This design was run with modified .lib files in place of the original ASAP7 PDK's. Gate delays, capacitances and power were changed (see the excerpt below), so these are not the results of the original ASAP7. The PDK's .lef, .gds and wire RC files are unchanged.

File: src/rtl/pwm_cfg_sched.sv
// pwm_cfg_sched: round-robin scheduler that hands PWM duty/frequency updates from NREQ
// requesters to a PWM generator. An update is only applied on a sawtooth period boundary,
// so the generator never sees a mid-period change.
//
// Optional build macro: PWM_CFG_SCHED_RAMP_EN. When it is defined, the duty output slews by
// one step per period instead of jumping to the requested value.
//
// Ports:
//   i_clk          clock, all state on the rising edge
//   i_rst_n        asynchronous active-low reset
//   i_req          per-requester update request, held until acknowledged
//   i_duty_req     requester i duty at [i*W +: W]
//   i_freq_req     requester i frequency at [i*W +: W]
//   i_sawtooth     sawtooth feedback from the generator
//   o_grant        one-hot winner, held from grant until apply or abort
//   o_ack          one-cycle pulse to the winner when its config is applied
//   o_signal_out   duty value driven into the generator
//   o_freq_out     frequency value driven into the generator
//   o_busy         high whenever the scheduler is not idle
module pwm_cfg_sched #(
  parameter int unsigned NREQ     = 4,
  parameter int unsigned W        = 8,
  parameter int unsigned DUTY_RST = 0,
  parameter int unsigned FREQ_RST = 10
) (
  input  logic              i_clk,
  input  logic              i_rst_n,
  input  logic [NREQ-1:0]   i_req,
  input  logic [NREQ*W-1:0] i_duty_req,
  input  logic [NREQ*W-1:0] i_freq_req,
  input  logic [W-1:0]      i_sawtooth,
  output logic [NREQ-1:0]   o_grant,
  output logic [NREQ-1:0]   o_ack,
  output logic [W-1:0]      o_signal_out,
  output logic [W-1:0]      o_freq_out,
  output logic              o_busy
);

  localparam int unsigned PW = (NREQ > 1) ? $clog2(NREQ) : 1;

`ifdef PWM_CFG_SCHED_RAMP_EN
  typedef enum logic [1:0] {StIdle, StPend, StApply, StRamp} state_e;
`else
  typedef enum logic [1:0] {StIdle, StPend, StApply} state_e;
`endif

  state_e          r_state, w_state_d;
  logic [NREQ-1:0] r_grant, w_grant_d;
  logic [NREQ-1:0] r_ack, w_ack_d;
  logic [W-1:0]    r_signal, w_signal_d;
  logic [W-1:0]    r_freq, w_freq_d;
  logic [W-1:0]    r_shadow_duty, w_shadow_duty_d;
  logic [W-1:0]    r_shadow_freq, w_shadow_freq_d;
  logic [W-1:0]    r_saw_prev;
  logic [PW-1:0]   r_rr_ptr, w_rr_ptr_d;
  logic [PW-1:0]   r_winner, w_winner_d;
  logic            r_busy;

  logic [PW-1:0]   w_pick, w_idx, w_winner_inc;
  logic [W-1:0]    w_duty_pick, w_freq_pick;
  logic            w_wrap, w_any_req, w_abort, w_apply;

  // A period boundary is a descent of the sawtooth relative to the previous cycle.
  assign w_wrap       = i_sawtooth < r_saw_prev;
  assign w_any_req    = |i_req;
  assign w_abort      = ~i_req[r_winner];
  assign w_winner_inc = (r_winner == PW'(NREQ - 1)) ? '0 : r_winner + 1'b1;
  assign w_duty_pick  = i_duty_req[w_pick*W +: W];
  assign w_freq_pick  = i_freq_req[w_pick*W +: W];

`ifdef PWM_CFG_SCHED_RAMP_EN
  logic [W-1:0] w_step;
  assign w_step = (r_signal < r_shadow_duty) ? r_signal + 1'b1 : r_signal - 1'b1;
`endif

  // Round-robin pick: scan from the highest offset down so the first requester at or
  // after r_rr_ptr is the last one written.
  always_comb begin
    w_pick = '0;
    w_idx  = '0;
    for (int k = NREQ - 1; k >= 0; k--) begin
      w_idx = PW'((32'(r_rr_ptr) + 32'(k)) % NREQ);
      if (i_req[w_idx]) w_pick = w_idx;
    end
  end

  always_comb begin
    w_state_d       = r_state;
    w_grant_d       = r_grant;
    w_ack_d         = '0;
    w_signal_d      = r_signal;
    w_freq_d        = r_freq;
    w_shadow_duty_d = r_shadow_duty;
    w_shadow_freq_d = r_shadow_freq;
    w_rr_ptr_d      = r_rr_ptr;
    w_winner_d      = r_winner;
    w_apply         = 1'b0;
    case (r_state)
      StIdle: begin
        if (w_any_req) begin
          w_state_d         = StPend;
          w_grant_d         = '0;
          w_grant_d[w_pick] = 1'b1;
          w_winner_d        = w_pick;
          w_shadow_duty_d   = w_duty_pick;
          // A zero period is never handed to the generator.
          w_shadow_freq_d   = (w_freq_pick == '0) ? W'(1) : w_freq_pick;
        end
      end
      StPend: begin
        // Abort outranks a coincident wrap.
        if (w_abort) begin
          w_state_d = StIdle;
          w_grant_d = '0;
        end else if (w_wrap) begin
          w_freq_d = r_shadow_freq;
`ifdef PWM_CFG_SCHED_RAMP_EN
          if (r_signal == r_shadow_duty) begin
            w_apply = 1'b1;
          end else begin
            w_signal_d = w_step;
            if (w_step == r_shadow_duty) w_apply = 1'b1;
            else                         w_state_d = StRamp;
          end
`else
          w_signal_d = r_shadow_duty;
          w_apply    = 1'b1;
`endif
        end
      end
`ifdef PWM_CFG_SCHED_RAMP_EN
      StRamp: begin
        // On abort the partially ramped duty is kept.
        if (w_abort) begin
          w_state_d = StIdle;
          w_grant_d = '0;
        end else if (w_wrap) begin
          w_signal_d = w_step;
          if (w_step == r_shadow_duty) w_apply = 1'b1;
        end
      end
`endif
      StApply: w_state_d = StIdle;
      default: w_state_d = StIdle;
    endcase
    if (w_apply) begin
      w_state_d  = StApply;
      w_ack_d    = r_grant;
      w_grant_d  = '0;
      w_rr_ptr_d = w_winner_inc;
    end
  end

  always_ff @(posedge i_clk or negedge i_rst_n) begin
    if (!i_rst_n) begin
      r_state       <= StIdle;
      r_grant       <= '0;
      r_ack         <= '0;
      r_signal      <= W'(DUTY_RST);
      r_freq        <= W'(FREQ_RST);
      r_shadow_duty <= '0;
      r_shadow_freq <= '0;
      r_saw_prev    <= '0;
      r_rr_ptr      <= '0;
      r_winner      <= '0;
      r_busy        <= 1'b0;
    end else begin
      r_state       <= w_state_d;
      r_grant       <= w_grant_d;
      r_ack         <= w_ack_d;
      r_signal      <= w_signal_d;
      r_freq        <= w_freq_d;
      r_shadow_duty <= w_shadow_duty_d;
      r_shadow_freq <= w_shadow_freq_d;
      r_saw_prev    <= i_sawtooth;
      r_rr_ptr      <= w_rr_ptr_d;
      r_winner      <= w_winner_d;
      r_busy        <= (w_state_d != StIdle);
    end
  end

  assign o_grant      = r_grant;
  assign o_ack        = r_ack;
  assign o_signal_out = r_signal;
  assign o_freq_out   = r_freq;
  assign o_busy       = r_busy;

endmodule

File: config.mk
export PLATFORM = asap7
export DESIGN_NAME = pwm_cfg_sched
export DESIGN_NICKNAME = d
export VERILOG_FILES = /design/src/rtl/pwm_cfg_sched.sv
export SDC_FILE = /design/constraint.sdc
export NUM_CORES = 1
export LEC_CHECK = 0
export BC_NLDM_LIB_FILES = /design/modified/asap7sc7p5t_AO_RVT_FF_nldm_211120.lib /design/modified/asap7sc7p5t_INVBUF_RVT_FF_nldm_220122.lib /design/modified/asap7sc7p5t_OA_RVT_FF_nldm_211120.lib /design/modified/asap7sc7p5t_SIMPLE_RVT_FF_nldm_211120.lib /design/modified/asap7sc7p5t_SEQ_RVT_FF_nldm_220123.lib
export BUFFER_PORTS_ARGS = -buffer_cell BUFx2_ASAP7_75t_R
export CELL_PAD_IN_SITES_DETAIL_PLACEMENT = 0
export CELL_PAD_IN_SITES_GLOBAL_PLACEMENT = 2
export CORE_MARGIN = 0.75
export CORE_UTILIZATION = 35
export CORNER = BC
export CTS_BUF_LIST = BUFx4_ASAP7_75t_R BUFx8_ASAP7_75t_R BUFx16f_ASAP7_75t_R
export CTS_CLUSTER_SIZE = 24
export DETAILED_ROUTE_END_ITERATION = 10
export PLACE_DENSITY = 0.83
export SETUP_SLACK_MARGIN = 15.0
export SYNTH_ARGS = -nofsm -noshare
export SYNTH_HDL_FRONTEND = slang
export SYNTH_SLANG_ARGS = --single-unit
File: constraint.sdc
# times in ps, capacitances in fF
create_clock -name i_clk -period 740 [get_ports i_clk]
set_clock_uncertainty 15 [all_clocks]
set_input_delay 111 -clock i_clk [delete_from_list [all_inputs] [get_ports i_clk]]
set_output_delay 111 -clock i_clk [all_outputs]
set_load 5 [all_outputs]
File: asap7_excerpts/config.mk
# From asap7/config.mk (excerpt)
# A value set with ?= is a default, which the design's own settings replace.
export DONT_USE_CELLS          = *x1p*_ASAP7* *xp*_ASAP7*
export DONT_USE_CELLS          += SDF* ICG*
export MIN_ROUTING_LAYER       ?= M2
export MIN_CLK_ROUTING_LAYER   ?= M4
export MAX_ROUTING_LAYER       ?= M7
File: asap7_excerpts/tech.lef
# From asap7/lef/asap7_tech_1x_201209.lef (excerpt)
LAYER M2
  TYPE ROUTING ;
  DIRECTION HORIZONTAL ;
  WIDTH 0.018 ;
  PITCH 0.045 0.036 ;
END M2
LAYER M3
  TYPE ROUTING ;
  DIRECTION VERTICAL ;
  PITCH 0.036 ;
  WIDTH 0.018 ;
END M3
LAYER M4
  TYPE ROUTING ;
  DIRECTION HORIZONTAL ;
  PITCH 0.048 ;
  WIDTH 0.024 ;
END M4
LAYER M5
  TYPE ROUTING ;
  DIRECTION VERTICAL ;
  PITCH 0.048 ;
  WIDTH 0.024 ;
END M5
LAYER M6
  TYPE ROUTING ;
  DIRECTION HORIZONTAL ;
  PITCH 0.064 ;
  WIDTH 0.032 ;
END M6
LAYER M7
  TYPE ROUTING ;
  DIRECTION VERTICAL ;
  PITCH 0.064 ;
  WIDTH 0.032 ;
  TYPE ROUTING ;
  DIRECTION VERTICAL ;
END M7
# From asap7/lef/asap7sc7p5t_28_R_1x_220121a.lef (excerpt)
SITE asap7sc7p5t
  CLASS CORE ;
  SIZE 0.054 BY 0.270 ;
END asap7sc7p5t
File: asap7_excerpts/setRC.tcl
# From asap7/setRC.tcl (excerpt)
# kohm/um and fF/um, for estimates until the routed wires are extracted.
set_layer_rc -layer M2 -resistance 4.62311E-02 -capacitance 1.84542E-01
set_layer_rc -layer M3 -resistance 3.63251E-02 -capacitance 1.53955E-01
set_layer_rc -layer M4 -resistance 2.03083E-02 -capacitance 1.89434E-01
set_layer_rc -layer M5 -resistance 1.93005E-02 -capacitance 1.71593E-01
set_layer_rc -layer M6 -resistance 1.18619E-02 -capacitance 1.76146E-01
set_layer_rc -layer M7 -resistance 1.25311E-02 -capacitance 1.47030E-01
set_wire_rc -signal -resistance 3.23151E-02 -capacitance 1.73323E-01
set_wire_rc -clock -resistance 5.13971E-02 -capacitance 1.44549E-01
File: asap7_excerpts/modified/cells.lib
/* modified .lib: these are not the original PDK's values */
/* Excerpt of the modified library that the flow read. It holds, for a selection of cell families,
   the type with the most instances after synthesis of run 1. Some cells of the worst setup path
   after synthesis of run 1 are included. Some of that path's arcs have their delay table, with only
   the index points near the path's slews and loads. Where several tables fit an arc's edges, the
   slowest sets its delay; tables that set no delay on this path are left out. The other tables are
   samples, cut to their first index points. Units and nominal conditions, the same in each file,
   are given once. Everything else is left out. */
/* /design/modified/asap7sc7p5t_AO_RVT_FF_nldm_211120.lib (modified) */
library (asap7sc7p5t_AO_RVT_FF_nldm_211120) {
  delay_model : table_lookup;
  capacitive_load_unit (1,ff);
  leakage_power_unit : "1pW";
  time_unit : "1ps";
  voltage_unit : "1V";
  input_threshold_pct_fall : 50;
  input_threshold_pct_rise : 50;
  nom_voltage : 0.77;
  output_threshold_pct_fall : 50;
  output_threshold_pct_rise : 50;
  slew_lower_threshold_pct_fall : 10;
  slew_lower_threshold_pct_rise : 10;
  slew_upper_threshold_pct_fall : 90;
  slew_upper_threshold_pct_rise : 90;
  lu_table_template (delay_template_7x7_x1) {
    variable_1 : input_net_transition;
    variable_2 : total_output_net_capacitance;
  }
  power_lut_template (power_template_7x7_x1) {
    variable_1 : input_transition_time;
    variable_2 : total_output_net_capacitance;
  }
  cell (AO211x2_ASAP7_75t_R) {
    area : 0.23328;
    pin (Y) {
      direction : output;
      function : "(A1 * A2) + (B) + (C)";
      timing () {
        related_pin : "B";
        timing_sense : positive_unate;
        timing_type : combinational;
        when : "(A1 * !A2 * !C)";
        cell_fall (delay_template_7x7_x1) {
          index_1 ("20, 40");
          index_2 ("1.44, 2.88");
          values ( \
            "40.3285, 45.2723", \
            "46.7342, 51.8753" \
          );
        }
      }
    }
    pin (A1) {
      direction : input;
      capacitance : 0.849184;
      rise_capacitance : 0.835949;
      fall_capacitance : 0.849184;
    }
    pin (A2) {
      direction : input;
      capacitance : 0.804681;
      rise_capacitance : 0.797039;
      fall_capacitance : 0.804681;
    }
    pin (B) {
      direction : input;
      capacitance : 0.768216;
      rise_capacitance : 0.755198;
      fall_capacitance : 0.768216;
    }
    pin (C) {
      direction : input;
      capacitance : 0.802455;
      rise_capacitance : 0.802455;
      fall_capacitance : 0.800748;
    }
  }
  cell (AO21x1_ASAP7_75t_R) {
    area : 0.08748;
    leakage_power () {
      value : 46.7486;
    }
    pin (Y) {
      direction : output;
      function : "(A1 * A2) + (B)";
      internal_power () {
        related_pin : "B";
        when : "(!A1 * !A2)";
        rise_power (power_template_7x7_x1) {
          index_1 ("5, 10, 20");
          index_2 ("0.72, 1.44, 2.88");
          values ( \
            "0.107124, 0.112164, 0.116534", \
            "0.101981, 0.106127, 0.110651", \
            "0.0989688, 0.102728, 0.107505" \
          );
        }
      }
    }
    pin (A1) {
      direction : input;
      capacitance : 0.527007;
      rise_capacitance : 0.527007;
      fall_capacitance : 0.519857;
    }
    pin (A2) {
      direction : input;
      capacitance : 0.539047;
      rise_capacitance : 0.539047;
      fall_capacitance : 0.538901;
    }
    pin (B) {
      direction : input;
      capacitance : 0.539294;
      rise_capacitance : 0.532795;
      fall_capacitance : 0.539294;
    }
  }
}
/* /design/modified/asap7sc7p5t_INVBUF_RVT_FF_nldm_220122.lib (modified) */
library (asap7sc7p5t_INVBUF_RVT_FF_nldm_211120) {
  lu_table_template (delay_template_7x7_x1) {
    variable_1 : input_net_transition;
    variable_2 : total_output_net_capacitance;
  }
  cell (BUFx2_ASAP7_75t_R) {
    area : 0.0729;
    leakage_power () {
      value : 73.062;
    }
    pin (Y) {
      direction : output;
      function : "A";
    }
    pin (A) {
      direction : input;
      capacitance : 0.473174;
      rise_capacitance : 0.473174;
      fall_capacitance : 0.472899;
    }
  }
  cell (BUFx3_ASAP7_75t_R) {
    area : 0.08748;
    pin (Y) {
      direction : output;
      function : "A";
      timing () {
        related_pin : "A";
        timing_sense : positive_unate;
        timing_type : combinational;
        cell_fall (delay_template_7x7_x1) {
          index_1 ("5, 10, 20, 40");
          index_2 ("2.88, 5.76, 11.52");
          values ( \
            "24.4007, 29.2087, 37.7006", \
            "27.2594, 32.0554, 40.5507", \
            "32.7119, 37.5169, 46.0349", \
            "41.0525, 46.0706, 54.7562" \
          );
        }
      }
    }
    pin (A) {
      direction : input;
      capacitance : 0.568681;
      rise_capacitance : 0.56856;
      fall_capacitance : 0.568681;
    }
  }
  cell (INVx1_ASAP7_75t_R) {
    area : 0.04374;
    leakage_power () {
      value : 30.3331;
    }
    pin (Y) {
      direction : output;
      function : "!A";
      timing () {
        related_pin : "A";
        timing_sense : negative_unate;
        timing_type : combinational;
        cell_rise (delay_template_7x7_x1) {
          index_1 ("5, 10, 20");
          index_2 ("0.72, 1.44");
          values ( \
            "9.06059, 12.5058", \
            "11.639, 15.4394", \
            "15.288, 20.3361" \
          );
        }
      }
    }
    pin (A) {
      direction : input;
      capacitance : 0.772599;
      rise_capacitance : 0.772556;
      fall_capacitance : 0.772599;
    }
  }
}
/* /design/modified/asap7sc7p5t_OA_RVT_FF_nldm_211120.lib (modified) */
library (asap7sc7p5t_OA_RVT_FF_nldm_211120) {
  lu_table_template (delay_template_7x7_x1) {
    variable_1 : input_net_transition;
    variable_2 : total_output_net_capacitance;
  }
  power_lut_template (power_template_7x7_x1) {
    variable_1 : input_transition_time;
    variable_2 : total_output_net_capacitance;
  }
  cell (OA211x2_ASAP7_75t_R) {
    area : 0.11664;
    leakage_power () {
      value : 104.376;
    }
    pin (Y) {
      direction : output;
      function : "(A1 * B * C) + (A2 * B * C)";
      internal_power () {
        related_pin : "C";
        when : "(!A1 * A2 * B)";
        rise_power (power_template_7x7_x1) {
          index_1 ("5, 10");
          index_2 ("1.44, 2.88");
          values ( \
            "0.162054, 0.16629", \
            "0.160551, 0.164644" \
          );
        }
      }
    }
    pin (A1) {
      direction : input;
      capacitance : 0.427521;
      rise_capacitance : 0.423945;
      fall_capacitance : 0.427521;
    }
    pin (A2) {
      direction : input;
      capacitance : 0.450631;
      rise_capacitance : 0.450353;
      fall_capacitance : 0.450631;
    }
    pin (B) {
      direction : input;
      capacitance : 0.345243;
      rise_capacitance : 0.345243;
      fall_capacitance : 0.33993;
    }
    pin (C) {
      direction : input;
      capacitance : 0.353336;
      rise_capacitance : 0.353336;
      fall_capacitance : 0.346922;
    }
  }
  cell (OA31x2_ASAP7_75t_R) {
    area : 0.2187;
    pin (Y) {
      direction : output;
      function : "(A1 * B1) + (A2 * B1) + (A3 * B1)";
      timing () {
        related_pin : "B1";
        timing_sense : positive_unate;
        timing_type : combinational;
        when : "(A1 * A2 * !A3)";
        cell_fall (delay_template_7x7_x1) {
          index_1 ("10, 20, 40");
          index_2 ("1.44, 2.88");
          values ( \
            "41.157, 46.5121", \
            "47.8064, 53.128", \
            "60.2849, 65.7596" \
          );
        }
      }
    }
    pin (A1) {
      direction : input;
      capacitance : 0.771719;
      rise_capacitance : 0.757397;
      fall_capacitance : 0.771719;
    }
    pin (A2) {
      direction : input;
      capacitance : 0.775121;
      rise_capacitance : 0.762551;
      fall_capacitance : 0.775121;
    }
    pin (A3) {
      direction : input;
      capacitance : 0.915365;
      rise_capacitance : 0.915365;
      fall_capacitance : 0.914109;
    }
    pin (B1) {
      direction : input;
      capacitance : 0.43937;
      rise_capacitance : 0.43937;
      fall_capacitance : 0.433426;
    }
  }
}
/* /design/modified/asap7sc7p5t_SIMPLE_RVT_FF_nldm_211120.lib (modified) */
library (asap7sc7p5t_SIMPLE_RVT_FF_nldm_250407) {
  lu_table_template (delay_template_7x7) {
    variable_1 : input_net_transition;
    variable_2 : total_output_net_capacitance;
  }
  cell (AND2x2_ASAP7_75t_R) {
    area : 0.08748;
    cell_leakage_power : 61.231;
    leakage_power () {
      value : 61.231;
    }
    pin (Y) {
      direction : output;
      function : "(A * B)";
      timing () {
        related_pin : "A";
        timing_sense : positive_unate;
        timing_type : combinational;
        cell_rise (delay_template_7x7) {
          index_1 ("5, 10");
          index_2 ("1.44, 2.88, 5.76");
          values ( \
            "15.686, 18.3719, 23.0051", \
            "16.733, 19.4163, 24.0434" \
          );
        }
      }
    }
    pin (A) {
      direction : input;
      capacitance : 0.616424;
      rise_capacitance : 0.616424;
      fall_capacitance : 0.604117;
    }
    pin (B) {
      direction : input;
      capacitance : 0.628942;
      rise_capacitance : 0.627992;
      fall_capacitance : 0.628942;
    }
  }
  cell (NAND2x1_ASAP7_75t_R) {
    area : 0.08748;
    cell_leakage_power : 47.4648;
    leakage_power () {
      value : 47.4648;
    }
    pin (Y) {
      direction : output;
      function : "(!A) + (!B)";
      timing () {
        related_pin : "B";
        timing_sense : negative_unate;
        timing_type : combinational;
        cell_fall (delay_template_7x7) {
          index_1 ("20, 40, 80");
          index_2 ("0.72, 1.44");
          values ( \
            "15.354, 20.3157", \
            "18.3883, 25.0469", \
            "21.4045, 30.0068" \
          );
        }
      }
    }
    pin (A) {
      direction : input;
      capacitance : 1.26241;
      rise_capacitance : 1.26241;
      fall_capacitance : 1.22301;
    }
    pin (B) {
      direction : input;
      capacitance : 1.26424;
      rise_capacitance : 1.26236;
      fall_capacitance : 1.26424;
    }
  }
  cell (NOR2x1_ASAP7_75t_R) {
    area : 0.08748;
    cell_leakage_power : 25.6888;
    leakage_power () {
      value : 25.6888;
    }
    pin (Y) {
      direction : output;
      function : "(!A * !B)";
      timing () {
        related_pin : "A";
        timing_sense : negative_unate;
        timing_type : combinational;
        cell_rise (delay_template_7x7) {
          index_1 ("5, 10, 20");
          index_2 ("0.72, 1.44, 2.88");
          values ( \
            "9.67885, 12.3736, 17.6442", \
            "11.4174, 14.1981, 19.4951", \
            "13.6572, 16.9726, 22.8584" \
          );
        }
      }
    }
    pin (A) {
      direction : input;
      capacitance : 1.07855;
      rise_capacitance : 1.04222;
      fall_capacitance : 1.07855;
    }
    pin (B) {
      direction : input;
      capacitance : 1.09315;
      rise_capacitance : 1.09315;
      fall_capacitance : 1.09121;
    }
  }
  cell (OR2x2_ASAP7_75t_R) {
    area : 0.08748;
    cell_leakage_power : 92.9151;
    leakage_power () {
      value : 92.9151;
    }
    pin (Y) {
      direction : output;
      function : "(A) + (B)";
    }
    pin (A) {
      direction : input;
      capacitance : 0.637272;
      rise_capacitance : 0.623277;
      fall_capacitance : 0.637272;
    }
    pin (B) {
      direction : input;
      capacitance : 0.634967;
      rise_capacitance : 0.634967;
      fall_capacitance : 0.634333;
    }
  }
  cell (OR4x1_ASAP7_75t_R) {
    area : 0.10206;
    pin (Y) {
      direction : output;
      function : "(A) + (B) + (C) + (D)";
      timing () {
        related_pin : "D";
        timing_sense : positive_unate;
        timing_type : combinational;
        cell_fall (delay_template_7x7) {
          index_1 ("10, 20");
          index_2 ("0.72, 1.44, 2.88");
          values ( \
            "49.3921, 54.7982, 63.638", \
            "52.2238, 57.6447, 66.4841" \
          );
        }
      }
    }
    pin (A) {
      direction : input;
      capacitance : 0.729192;
      rise_capacitance : 0.729192;
      fall_capacitance : 0.727472;
    }
    pin (B) {
      direction : input;
      capacitance : 0.681146;
      rise_capacitance : 0.66838;
      fall_capacitance : 0.681146;
    }
    pin (C) {
      direction : input;
      capacitance : 0.679691;
      rise_capacitance : 0.665629;
      fall_capacitance : 0.679691;
    }
    pin (D) {
      direction : input;
      capacitance : 0.699792;
      rise_capacitance : 0.684504;
      fall_capacitance : 0.699792;
    }
  }
  cell (TIEHIx1_ASAP7_75t_R) {
    area : 0.04374;
    cell_leakage_power : 0.838901;
    leakage_power () {
      value : 0.838901;
    }
    pin (H) {
      direction : output;
      function : "1";
    }
  }
  cell (XNOR2x2_ASAP7_75t_R) {
    area : 0.16038;
    cell_leakage_power : 101.881;
    leakage_power () {
      value : 101.881;
    }
    pin (Y) {
      direction : output;
      function : "(A * B) + (!A * !B)";
      timing () {
        related_pin : "A";
        timing_sense : non_unate;
        timing_type : combinational;
        cell_rise (delay_template_7x7) {
          index_1 ("5, 10, 20");
          index_2 ("1.44, 2.88");
          values ( \
            "30.4809, 33.814", \
            "32.1793, 35.5203", \
            "35.152, 38.4887" \
          );
        }
      }
    }
    pin (A) {
      direction : input;
      capacitance : 1.2554;
      rise_capacitance : 1.24796;
      fall_capacitance : 1.2554;
    }
    pin (B) {
      direction : input;
      capacitance : 1.17663;
      rise_capacitance : 1.17663;
      fall_capacitance : 1.06513;
    }
  }
}
/* /design/modified/asap7sc7p5t_SEQ_RVT_FF_nldm_220123.lib (modified) */
library (asap7sc7p5t_SEQ_RVT_FF_nldm_220123) {
  lu_table_template (delay_template_7x7) {
    variable_1 : input_net_transition;
    variable_2 : total_output_net_capacitance;
  }
  power_lut_template (passive_power_template_7x1) {
    variable_1 : input_transition_time;
  }
  cell (DFFASRHQNx1_ASAP7_75t_R) {
    area : 0.37908;
    leakage_power () {
      value : 108.682;
    }
    pin (QN) {
      direction : output;
      function : "IQN";
      timing () {
        related_pin : "CLK";
        timing_sense : non_unate;
        timing_type : rising_edge;
        cell_rise (delay_template_7x7) {
          index_1 ("5, 10");
          index_2 ("0.72, 1.44, 2.88");
          values ( \
            "59.4797, 65.166, 74.5517", \
            "61.919, 67.6216, 77.0118" \
          );
        }
      }
    }
    pin (CLK) {
      direction : input;
      capacitance : 0.523278;
      rise_capacitance : 0.523278;
      fall_capacitance : 0.523076;
      internal_power () {
        when : "(!D * !RESETN * !SETN * !QN)";
        rise_power (passive_power_template_7x1) {
          index_1 ("5, 10");
          values ( \
            "0.297705, 0.293397" \
          );
        }
      }
    }
    pin (D) {
      direction : input;
      capacitance : 0.648366;
      rise_capacitance : 0.648366;
      fall_capacitance : 0.645331;
    }
    pin (RESETN) {
      direction : input;
      capacitance : 0.835025;
      rise_capacitance : 0.835025;
      fall_capacitance : 0.832315;
    }
    pin (SETN) {
      direction : input;
      capacitance : 1.21104;
      rise_capacitance : 1.20859;
      fall_capacitance : 1.21104;
    }
    ff (IQN,IQNN) {
      clear : "!SETN";
      clocked_on : "CLK";
      next_state : "!D";
      preset : "!RESETN";
    }
  }
}
Results with the modified .lib:
### Yosys cells after proc, flatten, opt, wreduce, memory -nomap -nowiden

Cells that the tools add are included.

* flip-flop bits (word level): 55
* bits of input ports: 78
* output and inout port bits: 25

* $add $sub $neg: 4
* order comparisons: 8
* eq/ne operators: 4
* shift-type cells: 2
* mux-type cells: 30
* reductions and logical operators: 9

Operators by type and width (count)
* variable part select 32 x 6 -> 8 bit: 2
* < comparator 2 x 3 -> 1 bit (second input constant): 6
* 2-to-1 mux 2 bit: 8
* 2-to-1 mux 4 bit: 4
* binary-select mux 1 bit (select 2 bit): 5
* 2-to-1 mux 1 bit: 9
* logical NOT 8 bit: 1
* < comparator 8 bit: 1
* 2-to-1 mux 8 bit: 1
* one-hot mux 4 bit (2 select lines): 1
* != test 3 bit (second input constant): 2
* AND reduction 3 bit: 2
* adder 2 x 1 -> 2 bit (second input constant): 2
* adder 2 bit (second input constant): 2
* one-hot mux 2 bit (2 select lines): 1
* OR reduction 4 bit: 1
* nonzero test 3 bit: 1
* demux 1 bit (select 2 bit): 1
* equality test 2 x 1 -> 1 bit (second input constant): 1
* equality test 2 bit (second input constant): 1
* >= comparator 2 x 1 -> 1 bit (second input constant): 1
* logical NOT 2 bit: 1
* AND reduction 2 bit: 1
* nonzero test 2 bit: 1
* logical AND 1 bit: 1

### Depth between registers and ports, before layout

Gate-level depths: netlist of run 1.

* word-level depth: 14
* gate-level depth with buffers: 11

### Least setup slack after synthesis of run 1

OpenSTA, ideal clock, no wires.

* kind: input port to flip-flop
* start point: input port i_req[0]
* end point: register r_shadow_freq[0]
* library setup time: 27.5 ps
* data arrival time: 497.4 ps
* setup slack: 200.1 ps
* stages on the path: 10
* path through: BUFx2 NAND2x1 OA211x2 OA21x2 BUFx3 BUFx3 AO211x2 OA31x2 OR4x1 OAI21x1

* word-level cells in the longest chain between the ends: 9
* elaborated cells between the ends (all ways): 17

RTL lines
* from (decl): line 28 `input logic [NREQ-1:0] i_req,`
* binary-select mux 1 bit (select 2 bit): line 83 `if (i_req[w_idx]) w_pick = w_idx;`
* 2-to-1 mux 1 bit (not written as such): line 83
* 2-to-1 mux 2 bit (4 in a row): line 83
* variable part select 32 x 6 -> 8 bit: line 69 `assign w_freq_pick = i_freq_req[w_pick*W +: W];`
* logical NOT 8 bit: line 107 `w_shadow_freq_d = (w_freq_pick == '0) ? W'(1) : w_freq_pick;`
* 2-to-1 mux 8 bit: line 107
* to (signal assigned): line 174 `r_shadow_freq <= w_shadow_freq_d;`
* to (decl): line 53 `logic [W-1:0] r_shadow_freq, w_shadow_freq_d;`

Parallel ways exist; a longest one is shown, timed or not. The select of a mux whose other input is x is not followed.
A chain may end at the register's enable or synchronous reset.

### Final worst setup path of run 1

* start point: register r_saw_prev[1]
* end point: register r_signal[6] (netlist: o_signal_out[6])

* word-level cells in the longest chain between the ends: 2

RTL lines
* from (decl): line 54 `logic [W-1:0] r_saw_prev;`
* from (signal assigned): line 175 `r_saw_prev <= i_sawtooth;`
* < comparator 8 bit: line 64 `assign w_wrap = i_sawtooth < r_saw_prev;`
* AND reduction 3 bit (no source line)
* to (signal assigned): line 159 `r_signal <= W'(DUTY_RST);`
* to (signal assigned): line 171 `r_signal <= w_signal_d;`
* to (decl): line 50 `logic [W-1:0] r_signal, w_signal_d;`

No other way between the ends.

### The excerpt's cells in the synthesized netlist of run 1

Instances and area
* DFFASRHQNx1: count 55, total area 20.849 um2
* AO21x1: count 43, total area 3.762 um2
* INVx1: count 33, total area 1.443 um2
* AND2x2: count 31, total area 2.712 um2
* NAND2x1: count 31, total area 2.712 um2
* OA211x2: count 24, total area 2.799 um2
* NOR2x1: count 18, total area 1.575 um2
* BUFx2: count 17, total area 1.239 um2
* OR2x2: count 12, total area 1.050 um2
* OA31x2: count 8, total area 1.750 um2
* AO211x2: count 7, total area 1.633 um2
* OR4x1: count 4, total area 0.408 um2
* BUFx3: count 4, total area 0.350 um2
* XNOR2x2: count 1, total area 0.160 um2
* TIEHIx1: count 1, total area 0.044 um2
* other types (16): count 46, total area 5.278 um2
* all cells: count 335, total area 47.764 um2

### Cell delays on the worst setup path before layout of run 1

OpenSTA, ideal clock, no wires.

* kind: input port to flip-flop
* input arrival: 111.0 ps

Arcs
* BUFx2: pins A to Y, edges rise to rise, slew at the input 0.0 ps, fanout 5, load capacitance 4.84 fF, arc delay 29.0 ps, arrival at the output 140.0 ps
* NAND2x1: pins B to Y, edges rise to fall, slew at the input 30.6 ps, fanout 2, load capacitance 0.88 fF, arc delay 18.3 ps, arrival at the output 158.3 ps
* OA211x2: pins B to Y, edges fall to fall, slew at the input 25.2 ps, fanout 3, load capacitance 1.82 fF, arc delay 65.4 ps, arrival at the output 223.7 ps
* OA21x2: pins A2 to Y, edges fall to fall, slew at the input 24.7 ps, fanout 1, load capacitance 0.57 fF, arc delay 41.6 ps, arrival at the output 265.2 ps
* BUFx3: pins A to Y, edges fall to fall, slew at the input 14.5 ps, fanout 9, load capacitance 5.64 fF, arc delay 34.3 ps, arrival at the output 299.6 ps
* BUFx3: pins A to Y, edges fall to fall, slew at the input 22.5 ps, fanout 10, load capacitance 7.06 fF, arc delay 40.5 ps, arrival at the output 340.1 ps
* AO211x2: pins B to Y, edges fall to fall, slew at the input 26.8 ps, fanout 1, load capacitance 0.43 fF, arc delay 39.0 ps, arrival at the output 379.1 ps
* OA31x2: pins B1 to Y, edges fall to fall, slew at the input 11.8 ps, fanout 2, load capacitance 1.24 fF, arc delay 41.6 ps, arrival at the output 420.7 ps
* OR4x1: pins D to Y, edges fall to fall, slew at the input 18.2 ps, fanout 1, load capacitance 0.97 fF, arc delay 53.6 ps, arrival at the output 474.3 ps
* OAI21x1: pins A1 to Y, edges fall to rise, slew at the input 21.1 ps, fanout 1, load capacitance 0.65 fF, arc delay 23.1 ps, arrival at the output 497.4 ps

* data arrival time: 497.4 ps
* data required time: 697.5 ps
* setup slack: 200.1 ps

Results with the modified .lib:
==> results of run 1 <==
final cells by class:
| type | instances | area share |
|---|---|---|
| Multi-Input combinational cell | 222 | 0.396 |
| Sequential cell | 55 | 0.353 |
| Timing Repair Buffer | 105 | 0.130 |
| Tap cell | 86 | 0.0425 |
| Tie cell | 55 | 0.0408 |
| Inverter | 34 | 0.0254 |
| Clock buffer | 6 | 0.0104 |
| Clock inverter | 2 | 0.00148 |
routing by layer:
| metal | up-vias | track usage |
|---|---|---|
| M2 | 1864 | 0.166 |
| M6 | 0 | 0 |
| M5 | 0 | 0.0272 |
| M3 | 198 | 0.117 |
| M4 | 57 | 0.0252 |
| M7 | - | 0 |
| M1 | 1366 | - |
worst min path at each step:
stage	to	depth (start not counted)
2_1_floorplan	o_freq_out[1]	0
4_1_cts	r_saw_prev[0]	1
3_3_place_gp	o_ack[3]	2
5_1_grt	r_saw_prev[0]	1
6_report	r_saw_prev[0]	1
3_5_place_dp	o_ack[3]	2
critical path: cells and delay by family (launching register included):
| family | cells | cell delay, ps |
|---|---|---|
| and+or+nand+nor | 1 | 62 |
| DFF | 1 | 84 |
| buffers and inverters | 2 | 127 |
| AOI/OAI and AO/OA | 5 | 279 |
state kept, by name, summed over array words and instances (netlist names):
signal / cells
r_shadow_freq: 8
r_saw_prev: 8
o_ack: 4
r_winner: 2
o_signal_out: 8
r_shadow_duty: 8
r_rr_ptr: 2
o_freq_out: 8
r_state: 2
o_grant: 4
o_busy: 1
layout by cell type (no fill, tap or decap), types with 6 or more instances in the layout:
master                   instances
AND2x2_ASAP7_75t_R              31
AO211x2_ASAP7_75t_R              7
AO21x1_ASAP7_75t_R              43
BUFx2_ASAP7_75t_R              102
BUFx4_ASAP7_75t_R                6
DFFASRHQNx1_ASAP7_75t_R         55
INVx1_ASAP7_75t_R               35
NAND2x1_ASAP7_75t_R             31
NOR2x1_ASAP7_75t_R              18
OA211x2_ASAP7_75t_R             24
OA21x2_ASAP7_75t_R              24
OA31x2_ASAP7_75t_R               8
OR2x2_ASAP7_75t_R               12
TIEHIx1_ASAP7_75t_R             55
metrics by stage:
stage,instances,util
2_1_floorplan,389,-
3_3_place_gp,557,0.431
3_5_place_dp,557,0.431
4_1_cts,565,0.436
5_1_grt,565,0.436
6_report,565,0.436
power breakdown:
| group | total [mW] | internal [mW] | switching, mW |
|---|---|---|---|
| Combinational | 0.314 | 0.141 | 0.174 |
| Sequential | 0.184 | 0.153 | 0.0315 |
| Clock | 0.0491 | 0.0162 | 0.0329 |
cell families after synthesis:
logic type / Yosys count / synth area share
buf+inv: 57 / 0.0733
compound gates: 119 / 0.297
simple gates: 102 / 0.189
other cells: 1 / 0.000916
flops: 55 / 0.437
xor+xnor: 1 / 0.00336
==> impl_metrics.toml, run 1 <==
[worst_setup_path]
critical_path.max_fanout = 16
critical_path_end_type = "register"
crit_type = "register to register"
wp_data_required_ps = 784
critical_path.cell_chain = "OA211x2, OR5x1, OA211x2, OA21x2, AO221x2, INVx2, BUFx3, OA21x2"
rr_worst_depth = 8
critical_path_launch_point_type = "register"
cp_max_stage_cell = "DFFASRHQNx1_ASAP7_75t_R"
rr_endpoint = "o_signal_out[6]"
r2r_start = "r_saw_prev[1]"
timing.critical_path.to = "o_signal_out[6]"
r2r_setup_slack_ps = 146
critPathLaunch = "r_saw_prev[1]"
cp_peak_stage_delay_ps = 84
arrival_ps = 638

[min_path]
hold_path.class = "input port to register"
hold_path_startpoint = "i_sawtooth[0]"

[sta]
worst_tran_pin_value_ps = 269
count_of_pins_over_their_slew_limit = 0
max_slew_margin = 0.160
fmax_ghz = 1.68
finalWorstPathRequiredPeriod_ps = 594
report.final.hold_viol_count = 0
setup_viol = 0
finalWorstSetupSlack_ps = 146
portion_of_the_clock_cycle_consumed_by_the_worst_path_in_the_final_layout = 0.803
grt_setup_unrepaired = "no"
worst_hold_slack_ps = 10.6
timing.setup.tns_ps = 0

[synthesis]
synth_area_leader = "DFFASRHQNx1_ASAP7_75t_R"
synth.distinct_cells = 31
post-synth-top-count-cell = "DFFASRHQNx1_ASAP7_75t_R"
synth_top_flop_cell = "DFFASRHQNx1_ASAP7_75t_R"
synth_sequential_area_ratio = 0.437
syn_inst = 335
ys.warnings.count = 1
synthesis.area_per_instance_sq_um = 0.143
synth.cell_area_sq_um = 47.8
synth_common_cells = "55 x DFFASRHQNx1_ASAP7_75t_R, 43 x AO21x1_ASAP7_75t_R, 33 x INVx1_ASAP7_75t_R"
async_flop_share = 1.00
yosysTopAreaCellShare = 0.437
yosys_register_bits = 55
post_synth_main_area_contributors = "DFFASRHQNx1_ASAP7_75t_R 44%, AO21x1_ASAP7_75t_R 7.9%, OA211x2_ASAP7_75t_R 5.9%"

[die]
coreArea_sq_um = 135
starting_density_of_the_core = 0.353
die-width_microns = 13.2
rows = 43
die_height_microns = 13.2
floorplan.die_area_sq_um = 174
io_count = 103

[global_route]
wire_length_of_the_first_global_routing_pass_microns = 1540
grt_overflow = 0
global_router_s_overall_resource_usage = 0.0674
pin_count_of_the_biggest_net_entering_global_routing = 36
first_global_vias = 3416

[power]
power.density_cell_area_mw_per_mm2 = 9270
power_mw = 0.547
p_leak_nw = 20.3
vdd_drop_max_mv = 2.59

[drt]
highest-signal-layer = "M5"
routed_wl_microns = 946
num_vias = 3485
wire_per_inst_microns = 1.67
avgViaCountPerCell = 6.17
drt_first_pass_iters = 4
detail_route.iter0.violations = 48
m3WireLength_microns = 395
detail_route.drc_violations = 0
route.m4.wl_microns = 80
m2Wirelength_microns = 420
drtAntennaViolNets = 0

[cts]
cts.hold.buffers_added = 0
cts_setup_buffers = 0
max-clock-path-buffers = 2
h-tree-depth = 2
cts-resized-gates = 0
clkSlewWorstSetupHoldPaths_ps = 36
cts_root_buf = "BUFx4_ASAP7_75t_R"
clock_latency_ps = 80
numClockSinks = 55
clock_tree_from_tritoncts = "built"
cts_made_buffers = 5

[placement]
placed_cell_area_sq_um = 58.3
hpwl_microns = 765
routabilityCongestion = 0.527
post-place-ws_ps = 104
port-buffer-count = 102

[flow_run]
max_cap_violation_count = 0

[finish]
fin_nets = 556
fillCellCount = 772
sequential_cell_area_sq_um = 20.8
area_growth_syn_to_layout_pct = 23.6
n_antenna_cell = 0
area_taken_by_multi_input_logic_gates_sq_um = 23.4
drive_above_1_share = 0.466
stdcell_area_sq_um = 59.0

[outcome]
result_of_the_run = "finished clean"
Power figures use the tool's default switching activity.
==> inputs of run 2 (changes only) <==
--- a/config.mk
+++ b/config.mk
@@ -5,17 +5,18 @@
 export SDC_FILE = /design/constraint.sdc
 export NUM_CORES = 1
 export LEC_CHECK = 0
+export ABC_AREA = 1
 export BC_NLDM_LIB_FILES = /design/modified/asap7sc7p5t_AO_RVT_FF_nldm_211120.lib /design/modified/asap7sc7p5t_INVBUF_RVT_FF_nldm_220122.lib /design/modified/asap7sc7p5t_OA_RVT_FF_nldm_211120.lib /design/modified/asap7sc7p5t_SIMPLE_RVT_FF_nldm_211120.lib /design/modified/asap7sc7p5t_SEQ_RVT_FF_nldm_220123.lib
 export BUFFER_PORTS_ARGS = -buffer_cell BUFx2_ASAP7_75t_R
 export CELL_PAD_IN_SITES_DETAIL_PLACEMENT = 0
 export CELL_PAD_IN_SITES_GLOBAL_PLACEMENT = 2
 export CORE_MARGIN = 0.75
-export CORE_UTILIZATION = 35
+export CORE_UTILIZATION = 32
 export CORNER = BC
 export CTS_BUF_LIST = BUFx4_ASAP7_75t_R BUFx8_ASAP7_75t_R BUFx16f_ASAP7_75t_R
 export CTS_CLUSTER_SIZE = 24
 export DETAILED_ROUTE_END_ITERATION = 10
-export PLACE_DENSITY = 0.83
+export PLACE_DENSITY = 0.79
 export SETUP_SLACK_MARGIN = 15.0
 export SYNTH_ARGS = -nofsm -noshare
 export SYNTH_HDL_FRONTEND = slang
==> constraint.sdc (replaced) <==
# times in ps, capacitances in fF
create_clock -name i_clk -period 540 [get_ports i_clk]
set_clock_uncertainty 15 [all_clocks]
set_input_delay 81 -clock i_clk [delete_from_list [all_inputs] [get_ports i_clk]]
set_output_delay 81 -clock i_clk [all_outputs]
set_load 5 [all_outputs]
Results with the modified .lib:
==> run 2 against run 1 <==
Global-route usage is 0.15 points higher. Wire length rose by 17%. Setup slack worse by 110 ps. Flip-flop and latch count unchanged. First-iteration DRC count fell by 8.3%. Maximum frequency increased by 18%. Critical path type unchanged. Critical endpoint is now r_shadow_freq[0]. Largest power group unchanged.
==> impl_metrics.toml, run 2 <==
[finish]
final_core_util = 0.424
final_cell_mix = "116 x BUFx2_ASAP7_75t_R, 62 x INVx1_ASAP7_75t_R, 55 x DFFASRHQNx1_ASAP7_75t_R, 55 x TIEHIx1_ASAP7_75t_R, 40 x AND3x1_ASAP7_75t_R"
drive_above_1_share = 0.390
n_antenna_cell = 0
layout.cells.non_filler = 649
area_growth_syn_to_layout_pct = 29.2
fin_nets = 634
final_common_cell = "BUFx2_ASAP7_75t_R"

[die]
starting_density_of_the_core = 0.328
floorplan.die_area_sq_um = 202
rows = 46
die_height_microns = 14.2
die-width_microns = 14.2
coreArea_sq_um = 158
io_count = 103

[placement]
port-buffer-count = 102
routabilityCongestion = 0.597
dp_cells = 615
hpwl_microns = 869

[cts]
max-clock-path-buffers = 2
clock_latency_ps = 81
h-tree-depth = 2
clkSlewWorstSetupHoldPaths_ps = 41
numClockSinks = 55
clock_tree_from_tritoncts = "built"
cts_made_buffers = 5
cts_root_buf = "BUFx4_ASAP7_75t_R"

[drt]
detail_route.drc_violations = 0
avgViaCountPerCell = 5.92
num_vias = 3845
m2Wirelength_microns = 477
drtAntennaViolNets = 0
drt_first_pass_iters = 4
routed_wl_microns = 1110
highest-signal-layer = "M5"
detail_route.iter0.violations = 44
wire_per_inst_microns = 1.71
m3WireLength_microns = 499
route.m4.wl_microns = 92

[sta]
count_of_pins_over_their_slew_limit = 0
grt_setup_unrepaired = "no"
report.final.hold_viol_count = 0
fmax_ghz = 1.99
finalWorstPathRequiredPeriod_ps = 503
max_slew_margin = 0.398
portion_of_the_clock_cycle_consumed_by_the_worst_path_in_the_final_layout = 0.931
worst_tran_pin_value_ps = 193
setup_viol = 0

[power]
seqPwrFrac = 0.212
internal_power_mw = 0.589
combPwrFrac = 0.703
vdd_drop_max_mv = 2.98
power_switching_mw = 0.570
power.density_cell_area_mw_per_mm2 = 17400
p_leak_nw = 23.0
power.share.clock = 0.085
power_switching_share = 0.492

[outcome]
result_of_the_run = "finished clean"

[global_route]
wire_length_of_the_first_global_routing_pass_microns = 1780
global_router_s_overall_resource_usage = 0.0690
grt_overflow = 0
pin_count_of_the_biggest_net_entering_global_routing = 32
first_global_vias = 3642

[synthesis]
post-synth-top-count-cell = "INVx1_ASAP7_75t_R"
synth.distinct_cells = 32
synth.cell_area_sq_um = 51.7
synth_top_flop_cell = "DFFASRHQNx1_ASAP7_75t_R"
syn_inst = 376
yosysTopAreaCellShare = 0.404
synth_sequential_area_ratio = 0.404
yosys_register_bits = 55
ys.warnings.count = 1
synth_area_leader = "DFFASRHQNx1_ASAP7_75t_R"
post_synth_main_area_contributors = "DFFASRHQNx1_ASAP7_75t_R 40%, AND3x1_ASAP7_75t_R 6.8%, NOR2x1_ASAP7_75t_R 5.4%"
synth_common_cells = "62 x INVx1_ASAP7_75t_R, 55 x DFFASRHQNx1_ASAP7_75t_R, 40 x AND3x1_ASAP7_75t_R"
synthesis.area_per_instance_sq_um = 0.137
async_flop_share = 1.00

[min_path]
hold_path.class = "input port to async pin"

[worst_setup_path]
critPathTopFamily = "simple AND/OR/NAND/NOR gates"
crit_type = "register to register"
arrival_ps = 552
critical_path_end_type = "register"
critical_path.n_buffers_inverters = 2
critical_path.max_fanout = 10
cp_peak_stage_delay_ps = 81
critical_path_launch_point_type = "register"
wp_data_required_ps = 589
cp_max_stage_cell = "DFFASRHQNx1_ASAP7_75t_R"
critical_path.cell_chain = "BUFx4f, AND2x2, NOR2x2, NOR2x1, NOR2x1, NOR2x2, NOR3x2, NOR2x2, BUFx6f, AND3x1, NOR2x1, AND2x2, AND2x2, AND2x2, AOI21x1, NOR2x1"

[flow_run]
max_cap_violation_count = 0
## run 2: final cells by class
cell class,instances,area (sq um)
fillers,847,90.8
multi-input cells,238,26.2
flip-flops and latches,55,20.8
repair buffers,133,10.3
inverters,68,3.12
well taps,92,2.68
tie cells,55,2.41
clock buffers,7,1.15
clock inverters,1,0.0875
## run 2: final timing paths
kind | startpoint | end | slack [ps] | cells past startpoint
min in group i_clk | i_sawtooth[6] | r_saw_prev[6] | 4 | 2
max | r_rr_ptr[0] | r_shadow_freq[0] | 37 | 16
max reg2reg | r_rr_ptr[0] | r_shadow_freq[0] | 37 | 16
min | i_rst_n | r_shadow_duty[3] | 0.8 | 1
min reg2reg | o_signal_out[3] | o_signal_out[3] | 55 | 1
max in group asynchronous | i_rst_n | o_signal_out[4] | 390 | 2
## run 2: logic make-up (layout without fill, tap and decap cells)
logic type               Yosys count  after routing  share of synthesized area
AO/OA/AOI/OAI                     96             96                      0.219
XOR/XNOR                           4              4                     0.0127
adder cells (fa/ha/maj)            1              1                    0.00254
buffers and inverters             84            209                     0.0929
flip-flops                        55             55                      0.404
other                              1             55                   0.000847
AND/OR/NAND/NOR                  135            137                      0.268
## run 2: layer usage
metal,vias to the layer above,track usage
M7,-,0
M6,0,0
M5,0,0.0208
M4,46,0.0181
M3,199,0.127
M2,2075,0.172
M1,1525,-
## run 2: what timing repair did
action / in CTS / in global routing
endpoints found under the hold margin: 8 / 5
cloned: 1 / 1
hold buffers: 9 / 5
setup buffers: 4 / 6
resized for setup: 0 / 2
endpoints found under the setup margin: 8 / 10
pin swaps: 2 / 1
## run 2: per-stage QoR
| stage | total power, mW | cell area [sq um] | setup TNS (ps) | setup slack, ps | hold slack, ps |
|---|---|---|---|---|---|
| CTS | 1.15 | 65.6 | 0 | 20.0 | 0.175 |
| finish | 1.16 | 66.8 | 0 | 37.3 | 0.812 |
| floorplan | 0.943 | 54.0 | 0 | 48.0 | 24.5 |
| global placement | 1.02 | 63.1 | 0 | 4.23 | 55.2 |
| global route | 1.21 | 66.8 | 0 | 17.6 | 1.07 |
| detailed placement | 1.02 | 63.1 | -11.2 | -4.16 | 55.7 |
## run 2: power by group through the flow
stage          clock [mW]  combinational, mW  sequential, mW
6_report           0.0984              0.814           0.246
5_1_grt             0.104              0.861           0.250
4_1_cts            0.0998              0.800           0.246
3_5_place_dp            0              0.774           0.250
3_3_place_gp            0              0.766           0.250
2_1_floorplan           0              0.704           0.239
==> inputs of run 3 (changes only) <==
--- a/config.mk
+++ b/config.mk
@@ -17,6 +17,7 @@
 export CTS_CLUSTER_SIZE = 24
 export DETAILED_ROUTE_END_ITERATION = 10
 export PLACE_DENSITY = 0.79
+export RECOVER_POWER = 50
 export SETUP_SLACK_MARGIN = 15.0
 export SYNTH_ARGS = -nofsm -noshare
 export SYNTH_HDL_FRONTEND = slang
Results with the modified .lib:
==> run 3 against run 2 <==
The run now ends with hold timing unresolved. Maximum frequency barely moved. Global-route usage stayed put. Final area down 0.11%. Sequential share of layout area hardly changed. Register-to-register slack about the same. Worst hold slack lost 0.97 ps. Wire length unchanged. Setup slack about the same.
==> impl_metrics.toml, run 3 (same netlist as run 2, synthesis figures left out) <==
[outcome]
violations = "hold timing"
result_of_the_run = "finished with violations"

[placement]
port-buffer-count = 102
routabilityCongestion = 0.597
hpwl_microns = 869

[die]
coreArea_sq_um = 158
io_count = 103
starting_density_of_the_core = 0.328
die-width_microns = 14.2
floorplan.die_area_sq_um = 202
rows = 46
die_height_microns = 14.2

[sta]
setup_viol = 0
count_of_pins_over_their_slew_limit = 0
max_slew_margin = 0.408
fmax_ghz = 1.99
worst_tran_pin_value_ps = 189
report.final.hold_viol_count = 1
portion_of_the_clock_cycle_consumed_by_the_worst_path_in_the_final_layout = 0.931
finalWorstPathRequiredPeriod_ps = 503
worst_hold_slack_ps = -0.162
grt_setup_unrepaired = "no"

[power]
power.density_cell_area_mw_per_mm2 = 17400
vdd_drop_max_mv = 2.98
p_leak_nw = 22.9

[finish]
final_common_cell = "BUFx2_ASAP7_75t_R"
fin_nets = 634
final_cell_mix = "117 x BUFx2_ASAP7_75t_R, 62 x INVx1_ASAP7_75t_R, 55 x DFFASRHQNx1_ASAP7_75t_R, 55 x TIEHIx1_ASAP7_75t_R, 40 x AND3x1_ASAP7_75t_R"
final_core_util = 0.423
drive_above_1_share = 0.390
area_growth_syn_to_layout_pct = 29.1
n_antenna_cell = 0

[cts]
clock_tree_from_tritoncts = "built"
cts_root_buf = "BUFx4_ASAP7_75t_R"
cts_made_buffers = 5
clkSlewWorstSetupHoldPaths_ps = 41
max-clock-path-buffers = 2
numClockSinks = 55
clock_latency_ps = 82
h-tree-depth = 2

[global_route]
first_global_vias = 3642
wire_length_of_the_first_global_routing_pass_microns = 1780
pin_count_of_the_biggest_net_entering_global_routing = 32
global_router_s_overall_resource_usage = 0.0690
grt_overflow = 0

[worst_setup_path]
critical_path.n_buffers_inverters = 2
cp_max_stage_cell = "DFFASRHQNx1_ASAP7_75t_R"
critical_path_launch_point_type = "register"
wp_data_required_ps = 589
critical_path_end_type = "register"
crit_type = "register to register"
critPathTopFamily = "simple AND/OR/NAND/NOR gates"
critical_path.max_fanout = 10
cp_peak_stage_delay_ps = 81
critical_path.cell_chain = "BUFx4f, AND2x2, NOR2x2, NOR2x1, NOR2x1, NOR2x2, NOR3x2, NOR2x2, BUFx6f, AND3x1, NOR2x1, AND2x2, AND2x2, AND2x2, AOI21x1, NOR2x1"
arrival_ps = 552

[drt]
drt_first_pass_iters = 4
detail_route.iter0.violations = 37
num_vias = 3840
avgViaCountPerCell = 5.92
drtAntennaViolNets = 0
detail_route.drc_violations = 0
wire_per_inst_microns = 1.71
routed_wl_microns = 1110

[min_path]
hold_path.class = "input port to async pin"

[flow_run]
max_cap_violation_count = 0
==> run 3: cell count changes in the layout (fill, tap and decap cells not counted) <==
cell / previous run / this run
BUFx2_ASAP7_75t_R: 116 / 117
BUFx6f_ASAP7_75t_R: 5 / 4
==> run 3: layout make-up <==
type	count	area, sq um
well taps	92	2.68
inverters	68	3.12
clock buffers	7	1.15
repair buffers	133	10.2
tie cells	55	2.41
flip-flops and latches	55	20.8
clock inverters	1	0.0875
fillers	847	90.9
multi-input cells	238	26.2
==> run 3: layer usage <==
layer | vias to the layer above | GRT usage | routed length [microns]
M1 | 1525 | - | -
M2 | 2064 | 0.172 | 477
M3 | 205 | 0.127 | 498
M4 | 46 | 0.0181 | 93
M5 | 0 | 0.0208 | 40
M6 | 0 | 0 | 0
M7 | - | 0 | 0
==> run 3: final timing paths <==
check | slack, ps | cells past startpoint | to | start
max | 37 | 16 | r_shadow_freq[0] | r_rr_ptr[0]
min | -0.2 | 1 | r_shadow_duty[3] | i_rst_n
max reg2reg | 37 | 16 | r_shadow_freq[0] | r_rr_ptr[0]
min reg2reg | 55 | 1 | o_signal_out[3] | o_signal_out[3]
max in group asynchronous | 353 | 2 | r_saw_prev[2] | i_rst_n
min in group i_clk | 5 | 2 | r_saw_prev[6] | i_sawtooth[6]
==> run 3: repair_timing <==
item                                    CTS  global route
endpoints found under the hold margin     8             5
pin swaps                                 2             1
resized for setup                         0             2
hold buffers                              9             5
setup buffers                             4             6
endpoints found under the setup margin    8            10
cloned                                    1             1
==> run 3: where the power goes <==
part	total, mW	switching [mW]	internal [mW]
registers	0.246	0.0401	0.206
clock network	0.0982	0.0522	0.0460
logic	0.814	0.477	0.337
==> run 3: worst register-to-register path: cells and delay by family, from the launching register on <==
kind / cells / stage delay, ps
AND/OR/NAND/NOR: 13 / 289
buffers and inverters: 2 / 85
AO/OA/AOI/OAI: 1 / 16
flip-flops: 1 / 81
==> run 3: stage by stage <==
| stage | cell area, sq um | TNS [ps] | power, mW | setup WS (ps) | cells |
|---|---|---|---|---|---|
| 2_1_floorplan | 54.0 | 0 | 0.943 | 48.0 | 430 |
| 3_3_place_gp | 63.1 | 0 | 1.02 | 4.23 | 615 |
| 3_5_place_dp | 63.1 | -11.2 | 1.02 | -4.16 | 615 |
| 4_1_cts | 65.6 | 0 | 1.15 | 20.0 | 637 |
| 5_1_grt | 66.7 | 0 | 1.21 | 17.6 | 649 |
| 6_report | 66.7 | 0 | 1.16 | 37.3 | 649 |
